==> src/rtl/trash_pkg.sv <==
// Shared definitions for the trash CPU program store and its debug readback engine.
// Enabling READBACK_CHECKSUM_EN adds the SUM state to the readback state enum.
package trash_pkg;

  localparam int PROG_WORDS  = 8;
  localparam int PROG_ADDR_W = 3;
  localparam int PROG_WORD_W = 15;

  // Set in the first byte of every streamed word so a consumer can resync.
  localparam logic HDR_MARK = 1'b1;

  typedef enum logic [2:0] {
    RB_IDLE,
    RB_HI,
    RB_LO,
`ifdef READBACK_CHECKSUM_EN
    RB_SUM,
`endif
    RB_FIN
  } rb_state_e;

  function automatic logic [7:0] hi_byte(input logic [14:0] word);
    return {HDR_MARK, word[14:8]};
  endfunction

  function automatic logic [7:0] lo_byte(input logic [14:0] word);
    return word[7:0];
  endfunction

endpackage

==> src/rtl/program_readback.sv <==
// Debug readback: snapshots the program store on start and streams each word as a
// {mark, hi7} / lo8 byte pair over valid/ready. READBACK_CHECKSUM_EN appends an XOR byte.
module program_readback
  import trash_pkg::*;
#(
  parameter int WORDS  = PROG_WORDS,
  parameter int ADDR_W = PROG_ADDR_W,
  parameter int WORD_W = PROG_WORD_W
) (
  input  logic                    clk,
  input  logic                    reset,
  input  logic                    start,
  input  logic [WORDS*WORD_W-1:0] prog_mem,
  output logic [7:0]              out_data,
  output logic                    out_valid,
  input  logic                    out_ready,
  output logic                    busy,
  output logic                    done
);

  rb_state_e               state_q;
  logic [WORDS*WORD_W-1:0] snap_q;
  logic [ADDR_W-1:0]       idx_q;
  logic [7:0]              out_data_q;
  logic                    out_valid_q;
  logic                    busy_q;
  logic                    done_q;
`ifdef READBACK_CHECKSUM_EN
  logic [7:0]              acc_q;
`endif

  logic              hs;
  logic [ADDR_W-1:0] idx_next;
  logic [14:0]       first_word;
  logic [14:0]       cur_word;
  logic [14:0]       next_word;

  assign hs         = out_valid_q && out_ready;
  assign idx_next   = idx_q + ADDR_W'(1);
  // Word 0 comes straight from the live memory so the first byte is ready one cycle after start.
  assign first_word = 15'(prog_mem[WORD_W-1:0]);
  assign cur_word   = 15'(snap_q[idx_q*WORD_W +: WORD_W]);
  assign next_word  = 15'(snap_q[idx_next*WORD_W +: WORD_W]);

  always_ff @(posedge clk) begin
    if (reset) begin
      state_q     <= RB_IDLE;
      idx_q       <= '0;
      out_data_q  <= '0;
      out_valid_q <= 1'b0;
      busy_q      <= 1'b0;
      done_q      <= 1'b0;
`ifdef READBACK_CHECKSUM_EN
      acc_q       <= '0;
`endif
    end else begin
      done_q <= 1'b0;
      unique case (state_q)
        RB_IDLE: begin
          if (start) begin
            snap_q      <= prog_mem;
            idx_q       <= '0;
            state_q     <= RB_HI;
            busy_q      <= 1'b1;
            out_valid_q <= 1'b1;
            out_data_q  <= hi_byte(first_word);
`ifdef READBACK_CHECKSUM_EN
            acc_q       <= '0;
`endif
          end
        end
        RB_HI: begin
          if (hs) begin
`ifdef READBACK_CHECKSUM_EN
            acc_q      <= acc_q ^ out_data_q;
`endif
            out_data_q <= lo_byte(cur_word);
            state_q    <= RB_LO;
          end
        end
        RB_LO: begin
          if (hs) begin
`ifdef READBACK_CHECKSUM_EN
            acc_q <= acc_q ^ out_data_q;
`endif
            if (idx_q == ADDR_W'(WORDS - 1)) begin
`ifdef READBACK_CHECKSUM_EN
              // The checksum byte covers every byte emitted, including this last LO byte.
              out_data_q  <= acc_q ^ out_data_q;
              state_q     <= RB_SUM;
`else
              out_valid_q <= 1'b0;
              busy_q      <= 1'b0;
              done_q      <= 1'b1;
              state_q     <= RB_FIN;
`endif
            end else begin
              idx_q      <= idx_next;
              out_data_q <= hi_byte(next_word);
              state_q    <= RB_HI;
            end
          end
        end
`ifdef READBACK_CHECKSUM_EN
        RB_SUM: begin
          if (hs) begin
            out_valid_q <= 1'b0;
            busy_q      <= 1'b0;
            done_q      <= 1'b1;
            state_q     <= RB_FIN;
          end
        end
`endif
        RB_FIN: begin
          state_q <= RB_IDLE;
        end
        default: begin
          state_q <= RB_IDLE;
        end
      endcase
    end
  end

  assign out_data  = out_data_q;
  assign out_valid = out_valid_q;
  assign busy      = busy_q;
  assign done      = done_q;

endmodule

==> config.mk <==
export PLATFORM = ihp-sg13g2
export DESIGN_NAME = program_readback
export DESIGN_NICKNAME = d
export VERILOG_FILES = /design/src/rtl/trash_pkg.sv /design/src/rtl/program_readback.sv
export SDC_FILE = /design/constraint.sdc
export NUM_CORES = 1
export LEC_CHECK = 0
export ABC_AREA = 1
export BUFFER_PORTS_ARGS = -buffer_cell sg13g2_buf_2
export CORE_ASPECT_RATIO = 1.25
export CORE_UTILIZATION = 41
export DETAILED_ROUTE_END_ITERATION = 7
export GPL_TIMING_DRIVEN = 1
export PLACE_DENSITY = 0.6
export SYNTH_ARGS = -nofsm -noshare
export SYNTH_HDL_FRONTEND = slang
export SYNTH_SLANG_ARGS = --single-unit
==> constraint.sdc <==
create_clock -name clk -period 1.8 [get_ports clk]
set_input_delay 0.27 -clock clk [delete_from_list [all_inputs] [get_ports clk]]
set_output_delay 0.27 -clock clk [all_outputs]
set_load 0.005 [all_outputs]
=== After elaboration in Yosys (flattened, before gate mapping) ===
Cells that the tools add are included.
Widths: inputs -> output; s select.

* Register bits: 136
* Output and inout bits: 11
* Logic and storage cells: 51
* Input port bits: 124

* Shift operators: 2
* Multiply operators: 2
* Bitwise gates (word level): 3
* Eq/ne operators: 8
* Muxes and demuxes: 19
* Reduce and logical (&&, ||, !) cells: 10
* Add/sub/neg operators: 1

{| class="wikitable"
|+ Operators by type and width
! operator !! count
|-
| $shiftx 120x8->15 || 1
|-
| $shiftx 120x8->8 || 1
|-
| $mux 8 || 4
|-
| $pmux 8 s3 || 1
|-
| $mux 3 || 6
|-
| $mul 3x4->7 const B || 2
|-
| $ne 2x2->1 const B || 5
|-
| $pmux 3 s3 || 1
|-
| $reduce_and 4->1 || 2
|-
| $pmux 3 s2 || 1
|-
| $reduce_and 3->1 || 2
|-
| $reduce_and 5->1 || 1
|-
| $mux 1 || 4
|-
| $add 3x1->3 const B || 1
|-
| $eq 3x1->1 const B || 1
|-
| $eq 3x2->1 const B || 1
|-
| $eq 3x3->1 const B || 1
|-
| $logic_not 3->1 || 1
|-
| $not 1->1 || 3
|-
| $reduce_bool 3->1 || 1
|-
| $reduce_or 3->1 || 1
|-
| $mux 2 || 1
|-
| $pmux 1 s2 || 1
|-
| $reduce_bool 2->1 || 1
|-
| $logic_and 1x1->1 || 1
|}

=== Logic depth before layout (Yosys ltp) ===
Gate-level depths: netlist (run 1).

* Depth after elaboration: 6
* Mapped depth: 12
* Depth with buffers taken out: 10

=== Worst setup path after synthesis (run 1) ===
No wires, ideal clock.

* Path type: input port to flip-flop
* From: input port reset
* To: register snap_q[95]
* Setup time: 122 ps
* Required time: 1678 ps
* Data arrival time: 924 ps
* Slack: 754 ps
* Stages on the path: 7
* Path buffers: 4
* Cell sequence: buf_4 inv_2 nand3_1 buf_4 buf_8 buf_4 mux2_1

* Word-level cells in the longest chain between the ends: 2

{| class="wikitable"
|+ RTL lines
! item !! RTL line !! RTL
|-
| from (decl) || program_readback.sv:11 || <nowiki>input logic reset,</nowiki>
|-
| $not 1->1 (no line) || - ||
|-
| $reduce_and 3->1 (no line) || - ||
|-
| to (signal assigned) || program_readback.sv:61 || <nowiki>snap_q <= prog_mem;</nowiki>
|-
| to (decl) || program_readback.sv:22 || <nowiki>logic [WORDS*WORD_W-1:0] snap_q;</nowiki>
|}

Every way passes these cells.
A chain may end at the register's enable or synchronous reset.

=== Final worst setup path (run 1) ===
* From: register state_q[1]
* To: register snap_q[43]

* Word-level cells in the longest chain between the ends: 2

{| class="wikitable"
|+ RTL lines
! item !! RTL line !! RTL
|-
| from (decl) || program_readback.sv:21 || <nowiki>rb_state_e state_q;</nowiki>
|-
| from (signal assigned) || program_readback.sv:47 || <nowiki>state_q <= RB_IDLE;</nowiki>
|-
| from (signal assigned) || program_readback.sv:63 || <nowiki>state_q <= RB_HI;</nowiki>
|-
| from (signal assigned) || program_readback.sv:78 || <nowiki>state_q <= RB_LO;</nowiki>
|-
| $logic_not 3->1 || program_readback.sv:58 || <nowiki>unique case (state_q)</nowiki>
|-
| $reduce_and 3->1 (no line) || - ||
|}

Every way passes these cells.

==> results of run 1 <==
==> worst max-delay path, stage by stage (launching register included) <==
cell and delay, ns:
dfrbpq_1 0.22, nor2_1 0.13, nand3_1 0.48, buf_1 0.24, buf_1 0.17, mux2_1 0.17
==> state kept, by name, indices dropped and copies added, names as in the netlist <==
register and flops:
state_q 2, busy 1, out_data 8, done 1, idx_q 3, snap_q 120
==> placed cells by master (no fill, tap or decap), drive strengths merged <==
cell type and n:
buf 238, dfrbpq 135, tiehi 135, nand2 115, mux2 98, nor2 97, nand3 54, inv 45
a21oi 38, nor2b 29, o21ai 19, nor3 5, nand2b 2, a22oi 2, xnor2 1, nor4 1
and3 1, nand4 1
==> cell type report <==
class,count,share of cell area (%)
flip-flops and latches,135,42.0
multi-input cells,463,30.1
repair buffers,189,10.5
clock buffers,49,9.55
tie cells,135,6.22
inverters,38,1.38
clock inverters,7,0.242
==> logic make-up (layout without fill, tap and decap cells) <==
group / count (synthesis) / after routing / synth area share, %
other: 1 / 135 / 0.0600
muxes: 98 / 98 / 14.7
AOI/OAI and AO/OA: 59 / 59 / 4.45
buffers and inverters: 75 / 283 / 6.02
and+or+nand+nor: 305 / 305 / 20.0
xor gates and xnor gates: 1 / 1 / 0.120
DFF: 135 / 135 / 54.7
==> worst min path at each step <==
stage | slack, ns | start | endpoint | depth (start not counted)
floorplan | 0.27 | snap_q[93] | snap_q[93] | 2
global placement | 0.28 | snap_q[11] | snap_q[11] | 2
detailed placement | 0.28 | snap_q[11] | snap_q[11] | 2
CTS | 0.05 | reset | state_q[0] | 2
global route | 0.05 | prog_mem[90] | snap_q[90] | 3
finish | 0.07 | reset | state_q[0] | 2
==> through the flow <==
| stage | hold slack, ns | instance area, sq um | power [mW] | setup WS (ns) | utilization (%) |
|---|---|---|---|---|---|
| 2_1_floorplan | 0.266 | 13100 | 6.13 | 0.754 | - |
| 3_3_place_gp | 0.277 | 14200 | 6.58 | 0.152 | 49.1 |
| 3_5_place_dp | 0.281 | 14200 | 6.59 | 0.131 | 49.1 |
| 4_1_cts | 0.0497 | 15800 | 10.4 | 0.229 | 54.4 |
| 5_1_grt | 0.0474 | 15800 | 10.7 | 0.0972 | 54.4 |
| 6_report | 0.0667 | 15800 | 10.3 | 0.274 | 54.4 |
==> per-layer routing <==
metal	share of wire [%]	up-vias	wire length, microns	global-route usage, %
Metal1	-	2869	-	-
Metal2	55	2192	14100	20.8
Metal3	43	85	11000	12.5
Metal4	2.8	0	724	0.579
Metal5	0	-	0	0
==> power groups by stage <==
| stage | Clock, mW | Combinational [mW] | Sequential, mW |
|---|---|---|---|
| floorplan | 0 | 0.947 | 5.18 |
| global placement | 0 | 1.22 | 5.36 |
| detailed placement | 0 | 1.23 | 5.36 |
| CTS | 3.78 | 1.24 | 5.33 |
| global route | 3.93 | 1.38 | 5.38 |
| finish | 3.75 | 1.23 | 5.31 |
==> impl_metrics.ini, run 1 <==
[run_status]
status = finished with violations
violations = max-fanout violations

[routing]
totalWireLength_microns = 25900
route.vias.total = 5146
dr.pass1.iters = 4
drt_iter0_drc = 219
vias_per_cell = 5.06
drcViolationCount = 0
avgRoutedWirePerCell_microns = 25.4
ant_nets = 0

[logic_synthesis]
ys.warnings.count = 1
avgSynthCellArea_sq_um = 17.9
syn-cell-area_sq_um = 12100
synthCells = 674
ys_top_cells_by_count = 135 x dfrbpq_1, 109 x nand2_1, 98 x mux2_1, 96 x nor2_1, 54 x nand3_1
yosysTopAreaCell = dfrbpq_1
yosys-top-cells-area = dfrbpq_1 55%, mux2_1 15%, nand2_1 6.5%
ys_types = 26
synth.most_common_cell = dfrbpq_1
ys_seq_elements = 135
ys_seq_area_share_pct = 54.7
synth_top_flop_cell = dfrbpq_1
synth_top_cell_area_share_pct = 54.7

[critical_path]
crit_type = flop to flop
end_kind = flop
arrival_ns = 1.77
crit_fanout = 6
r2r_end = snap_q[43]
r2r_setup_slack_ns = 0.27
cp-start-kind = flop
required_ns = 2.04
reg2reg_from = state_q[1]
r2r_cells = 5
cp-startpoint = state_q[1]
endpoint = snap_q[43]

[clock_tree]
cts_setup_buffers = 0
cts_buffers = 49
clockBufferDepth = 3
clk_latency_ns = 0.37
cts_resized = 0
clock_sinks = 135
cts_tree = built
clk_pin_slew_worst_paths_ns = 0.03
cts_max_level = 5
cts_hold_buffers = 0
cts-root-buf = buf_8

[floorplan]
coreArea_sq_um = 28900
start_util_pct = 41.8
dieArea_sq_um = 42800
ios = 135
n_tap_cell = 0
die_y_microns = 227
rows = 50
die_w_microns = 189

[global_routing]
grt_max_degree = 17
track_usage_pct = 8.22
grt_pass1_wl_microns = 39000
grt_pass1_vias = 5646
grt_antenna_before_repair = 0
grt.overflow.total = 0

[timing]
grt_setup_unrepaired = false
finalSetupViolCount = 0
tightest_slew_ns = 0.547
skew_ns = 0.00656
final_hold_viol_count = 0
max_slew_margin_pct = 78.2
setup_tns_ns = 0
fmax_ghz = 0.655
fin_crit_sh_pct = 84.8
period_minus_slack_ns = 1.53
drv_fanout = 1
finalMaxSlewViolations = 0

[placement]
place_hpwl_microns = 21000
numPortBuffers = 134
place.gp.congestion = 0.526
placedCellCount = 960

[final_layout]
final_cells = 1016
fillers = 1651
final_nets = 1135
ff_latch_area_sq_um = 6610
drive_above_1_share_pct = 20.5
antenna_cells = 0
multi_input_area_sq_um = 4750
syn_to_final_growth_pct = 30.3

[power]
irDropWorstVdd_mv = 20.5
p_per_area_nw_per_um2 = 653
internal_power_mw = 8.30
power.net_switching_mw = 1.98
switching_share_pct = 19.3
leakage_nw = 916
seqPwrFrac_pct = 51.7
p_clk_share_pct = 36.4
comb_power_share_pct = 11.9

[flow_run]
maxCapViolations = 0

[hold_path]
hp-class = primary input to flop
No activity file was read; power rests on OpenSTA's default activity.
==> run 2: changes to the inputs <==
PLACE_DENSITY = 0.62   (was 0.6)
clock period = 1.35 ns   (was 1.8 ns; I/O delays follow)
==> run 2 against run 1 <==
The flow still finishes with violations (max-fanout violations). Clock power rose by 33%. Fmax up 20%. Sequential share of layout area down 3.1 points. Largest cell class unchanged. Largest power group unchanged.
==> impl_metrics.ini, run 2 (synthesis results as in run 1) <==
[global_routing]
track_usage_pct = 8.30
grt_max_degree = 17
grt_antenna_before_repair = 0
grt.overflow.total = 0
grt_pass1_wl_microns = 39100
grt_pass1_vias = 5705

[critical_path]
cpPeakStageDelay_ns = 0.29
crit_fanout = 8
required_ns = 1.60
r2r_setup_slack_ns = 0.08
cp-start-kind = flop
crit_type = flop to flop
critical_path.cell_chain = buf_1 > nand3_1 > buf_4 > nand2_1 > nand2_2 > nand2_2 > buf_4 > nor2_1 > nand2_1 > nor2_1 > nor2b_1
path_buf_inv = 3
arrival_ns = 1.52
cp_top_family = simple AND/OR/NAND/NOR gates
end_kind = flop
critPathSlowestCell = dfrbpq_1

[hold_path]
hp-class = primary input to flop

[final_layout]
final_design_area_no_fill_sq_um = 17000
max_flop_register = snap_q
final_nets = 1210
drive_above_1_share_pct = 20.6
fin_util_pct = 58.8
syn_to_final_growth_pct = 40.8
final_common_cell = buf_2
largest_register_ffs = 120
antenna_cells = 0
final_cell_mix = 149 x buf_2, 135 x dfrbpq_1, 135 x tiehi

[floorplan]
coreArea_sq_um = 28900
die_y_microns = 227
rows = 50
ios = 135
die_w_microns = 189
start_util_pct = 41.8
dieArea_sq_um = 42800
n_tap_cell = 0

[placement]
pre_cts_ws_ns = 0.0832
place.gp.congestion = 0.507
place_hpwl_microns = 20300
numPortBuffers = 134
place_area_sq_um = 14300

[clock_tree]
cts_tree = built
cts_max_level = 5
clk_latency_ns = 0.37
cts_buffers = 49
clock_sinks = 135
cts-root-buf = buf_8
clk_pin_slew_worst_paths_ns = 0.03
clockBufferDepth = 3

[run_status]
status = finished with violations
violations = max-fanout violations

[routing]
dr.pass1.iters = 4
avgRoutedWirePerCell_microns = 24.2
dr_wl_metal3_microns = 11000
metal2_length_microns = 14800
route.vias.total = 5478
totalWireLength_microns = 26400
ant_nets = 0
drt_iter0_drc = 258
drcViolationCount = 0
vias_per_cell = 5.02
dr_wl_metal4_microns = 696
topRoutingLayerUsed = Metal4

[timing]
setup_tns_ns = 0
skew_ns = 0.00675
final_hold_viol_count = 0
finalSetupViolCount = 0
tightest_slew_ns = 0.243
fin_crit_sh_pct = 93.8
worst_slack_ns = 0.0832
grt_setup_unrepaired = true
max_slew_margin_pct = 90.3
finalMaxSlewViolations = 0
fmax_ghz = 0.789
period_minus_slack_ns = 1.27
drv_fanout = 1

[power]
p_per_area_nw_per_um2 = 816
leakage_nw = 871
irDropWorstVdd_mv = 26.6

[flow_run]
maxCapViolations = 0
run 2: final timing paths:
path | from | endpoint | cells past startpoint
min | prog_mem[96] | snap_q[96] | 3
max | idx_q[0] | out_data[5] | 11
min reg2reg | snap_q[93] | snap_q[93] | 2
max reg2reg | idx_q[0] | out_data[5] | 11
run 2: cell type report:
cell class	count	area, sq um
Fill cell	1550	11900
Sequential cell	135	6610
Clock buffer	49	1500
Inverter	38	218
Timing Repair Buffer	264	2900
Clock inverter	7	38.1
Multi-Input combinational cell	463	4770
Tie cell	135	980
run 2: power breakdown:
part	internal [mW]	total, mW	switching, mW
Sequential	6.66	7.02	0.365
Clock	3.52	5.00	1.48
Combinational	1.03	1.87	0.835
run 2: what timing repair did:
item / 4_1_cts / 5_1_grt
resized for setup: 0 / 9
hold buffers: 26 / 40
setup buffers: 0 / 4
endpoints found under the hold margin: 26 / 40
setup endpoints to repair: 0 / 7
run 2: worst reg2reg max path, stage delays in order (launching register included):
cell	delay [ns]
dfrbpq_1	0.29
buf_1	0.18
nand3_1	0.10
buf_4	0.10
nand2_1	0.04
nand2_2	0.06
nand2_2	0.08
buf_4	0.13
nor2_1	0.04
nand2_1	0.04
nor2_1	0.03
nor2b_1	0.06
run 2: metal layers:
metal / up-vias / GRT usage (%)
Metal1: 3031 / -
Metal2: 2377 / 21.9
Metal3: 70 / 12.4
Metal4: 0 / 0.126
Metal5: - / 0
run 2: per-stage QoR:
stage	cells	hold WS [ns]	power (mW)
finish	1091	0.0218	13.9
global route	1091	0.000469	14.5
CTS	1047	0.000142	13.9
detailed placement	965	0.279	8.80
global placement	965	0.278	8.77
floorplan	808	0.266	8.17
==> run 3: changes to the inputs <==
CTS_BUF_LIST = sg13g2_buf_2   (was not set)
==> run 3 against run 2 <==
The flow still finishes with violations (max-fanout violations). Worst setup slack gained 0.044 ns. Non-clock buffer count grew 56. Final cell count grew 5.1%. Sequential power shrank 0.6%. Via count grew 3.5%. Combinational power grew 6%. Register-to-register slack gained 0.04 ns. Critical path type unchanged.
==> impl_metrics.ini, run 3 (synthesis results as in run 1) <==
[run_status]
status = finished with violations
violations = max-fanout violations

[critical_path]
path_buf_inv = 3
cpPeakStageDelay_ns = 0.26
crit_top_cell = nor2_1
critical_path.cell_chain = inv_2 > buf_1 > buf_2 > nand3_1 > nand2_1 > nor2_1 > nor2_1 > nor2_1 > nand2_1 > nor2_1 > nor2b_1
cp-start-kind = flop
required_ns = 1.69
cp_top_family = simple AND/OR/NAND/NOR gates
crit_type = flop to flop
crit_fanout = 8
end_kind = flop
critPathSlowestCell = dfrbpq_1
arrival_ns = 1.56

[routing]
dr.pass1.iters = 4
route.vias.total = 5670
ant_nets = 0
avgRoutedWirePerCell_microns = 23.9
totalWireLength_microns = 27400
vias_per_cell = 4.94
drcViolationCount = 0
drt_iter0_drc = 285

[floorplan]
n_tap_cell = 0
die_y_microns = 227
ios = 135
coreArea_sq_um = 28900
rows = 50
dieArea_sq_um = 42800
die_w_microns = 189
start_util_pct = 41.8

[power]
p_per_area_nw_per_um2 = 635
irDropWorstVdd_mv = 11.6
leakage_nw = 860

[placement]
place_area_sq_um = 14300
place.gp.congestion = 0.507
pre_cts_ws_ns = 0.0832
numPortBuffers = 134
place_hpwl_microns = 20300

[clock_tree]
cts-root-buf = buf_2
cts_buffers = 49
clock_sinks = 135
clk_latency_ns = 0.44
clk_pin_slew_worst_paths_ns = 0.06
cts_tree = built
clockBufferDepth = 3
cts_max_level = 5

[timing]
drv_fanout = 1
setup_tns_ns = 0
period_minus_slack_ns = 1.22
max_slew_margin_pct = 91.2
grt_setup_unrepaired = false
skew_ns = 0.0181
finalMaxSlewViolations = 0
fin_crit_sh_pct = 90.6
tightest_slew_ns = 0.222
worst_slack_ns = 0.127
finalSetupViolCount = 0
fmax_ghz = 0.818
final_hold_viol_count = 0

[global_routing]
track_usage_pct = 8.67
grt_antenna_before_repair = 0
grt_max_degree = 17
grt.overflow.total = 0
grt_pass1_wl_microns = 41500
grt_pass1_vias = 6109

[hold_path]
hp-class = primary input to flop

[final_layout]
final_design_area_no_fill_sq_um = 16900
max_flop_register = snap_q
final_cell_mix = 199 x buf_2, 135 x tiehi, 134 x dfrbpq_1
drive_above_1_share_pct = 19.8
largest_register_ffs = 120
syn_to_final_growth_pct = 39.5
final_nets = 1266
antenna_cells = 0
final_common_cell = buf_2

[flow_run]
maxCapViolations = 0
[run 3: path summary, 6_finish.rpt]
check,startpoint,end,slack (ns),depth (start not counted)
worst max-delay path,idx_q[1],out_data[5],0.13,11
worst min-delay path,out_ready,out_data[7],0.07,4
worst max register to register,idx_q[1],out_data[5],0.13,11
worst min register to register,snap_q[93],snap_q[93],0.29,2
[run 3: layer usage]
layer,vias to the layer above,GRT usage (%),wire (microns)
Metal2,2471,23.1,15400
Metal1,3127,-,-
Metal4,2,0.0632,669
Metal3,70,12.7,11300
Metal5,-,0,2
[run 3: timing repair]
item                                    4_1_cts  5_1_grt
endpoints found under the setup margin        0        7
hold buffers                                121        1
hold endpoints to repair                    125        1
gates resized for setup                       0       11
setup buffers                                 0        4
[run 3: report_power, final]
group | switching [mW] | internal (mW)
Clock | 1.02 | 0.728
Combinational | 0.859 | 1.12
Sequential | 0.364 | 6.62
[run 3: worst min-delay path: cells and delay by family]
kind / cells / cell delay (ns)
AO/OA/AOI/OAI: 1 / 0.06
buffers and inverters: 1 / 0.06
AND/OR/NAND/NOR: 2 / 0.12
[run 3: layout make-up]
cell class                      count  area, sq um
Clock buffer                       49          445
Fill cell                        1591        12100
Timing Repair Buffer              320         3820
Inverter                           38          218
Multi-Input combinational cell    463         4760
Sequential cell                   135         6620
Tie cell                          135          980
Clock inverter                      7         38.1
[run 3: stage by stage]
stage | instances | power, mW | hold WS, ns | util, %
after floorplan | 808 | 8.17 | 0.266 | -
after global placement | 965 | 8.77 | 0.278 | 49.5
after detailed placement | 965 | 8.80 | 0.279 | 49.5
after CTS | 1142 | 10.7 | 0.0116 | 58.0
after global routing | 1147 | 11.2 | 0.0129 | 58.3
final | 1147 | 10.7 | 0.0716 | 58.3
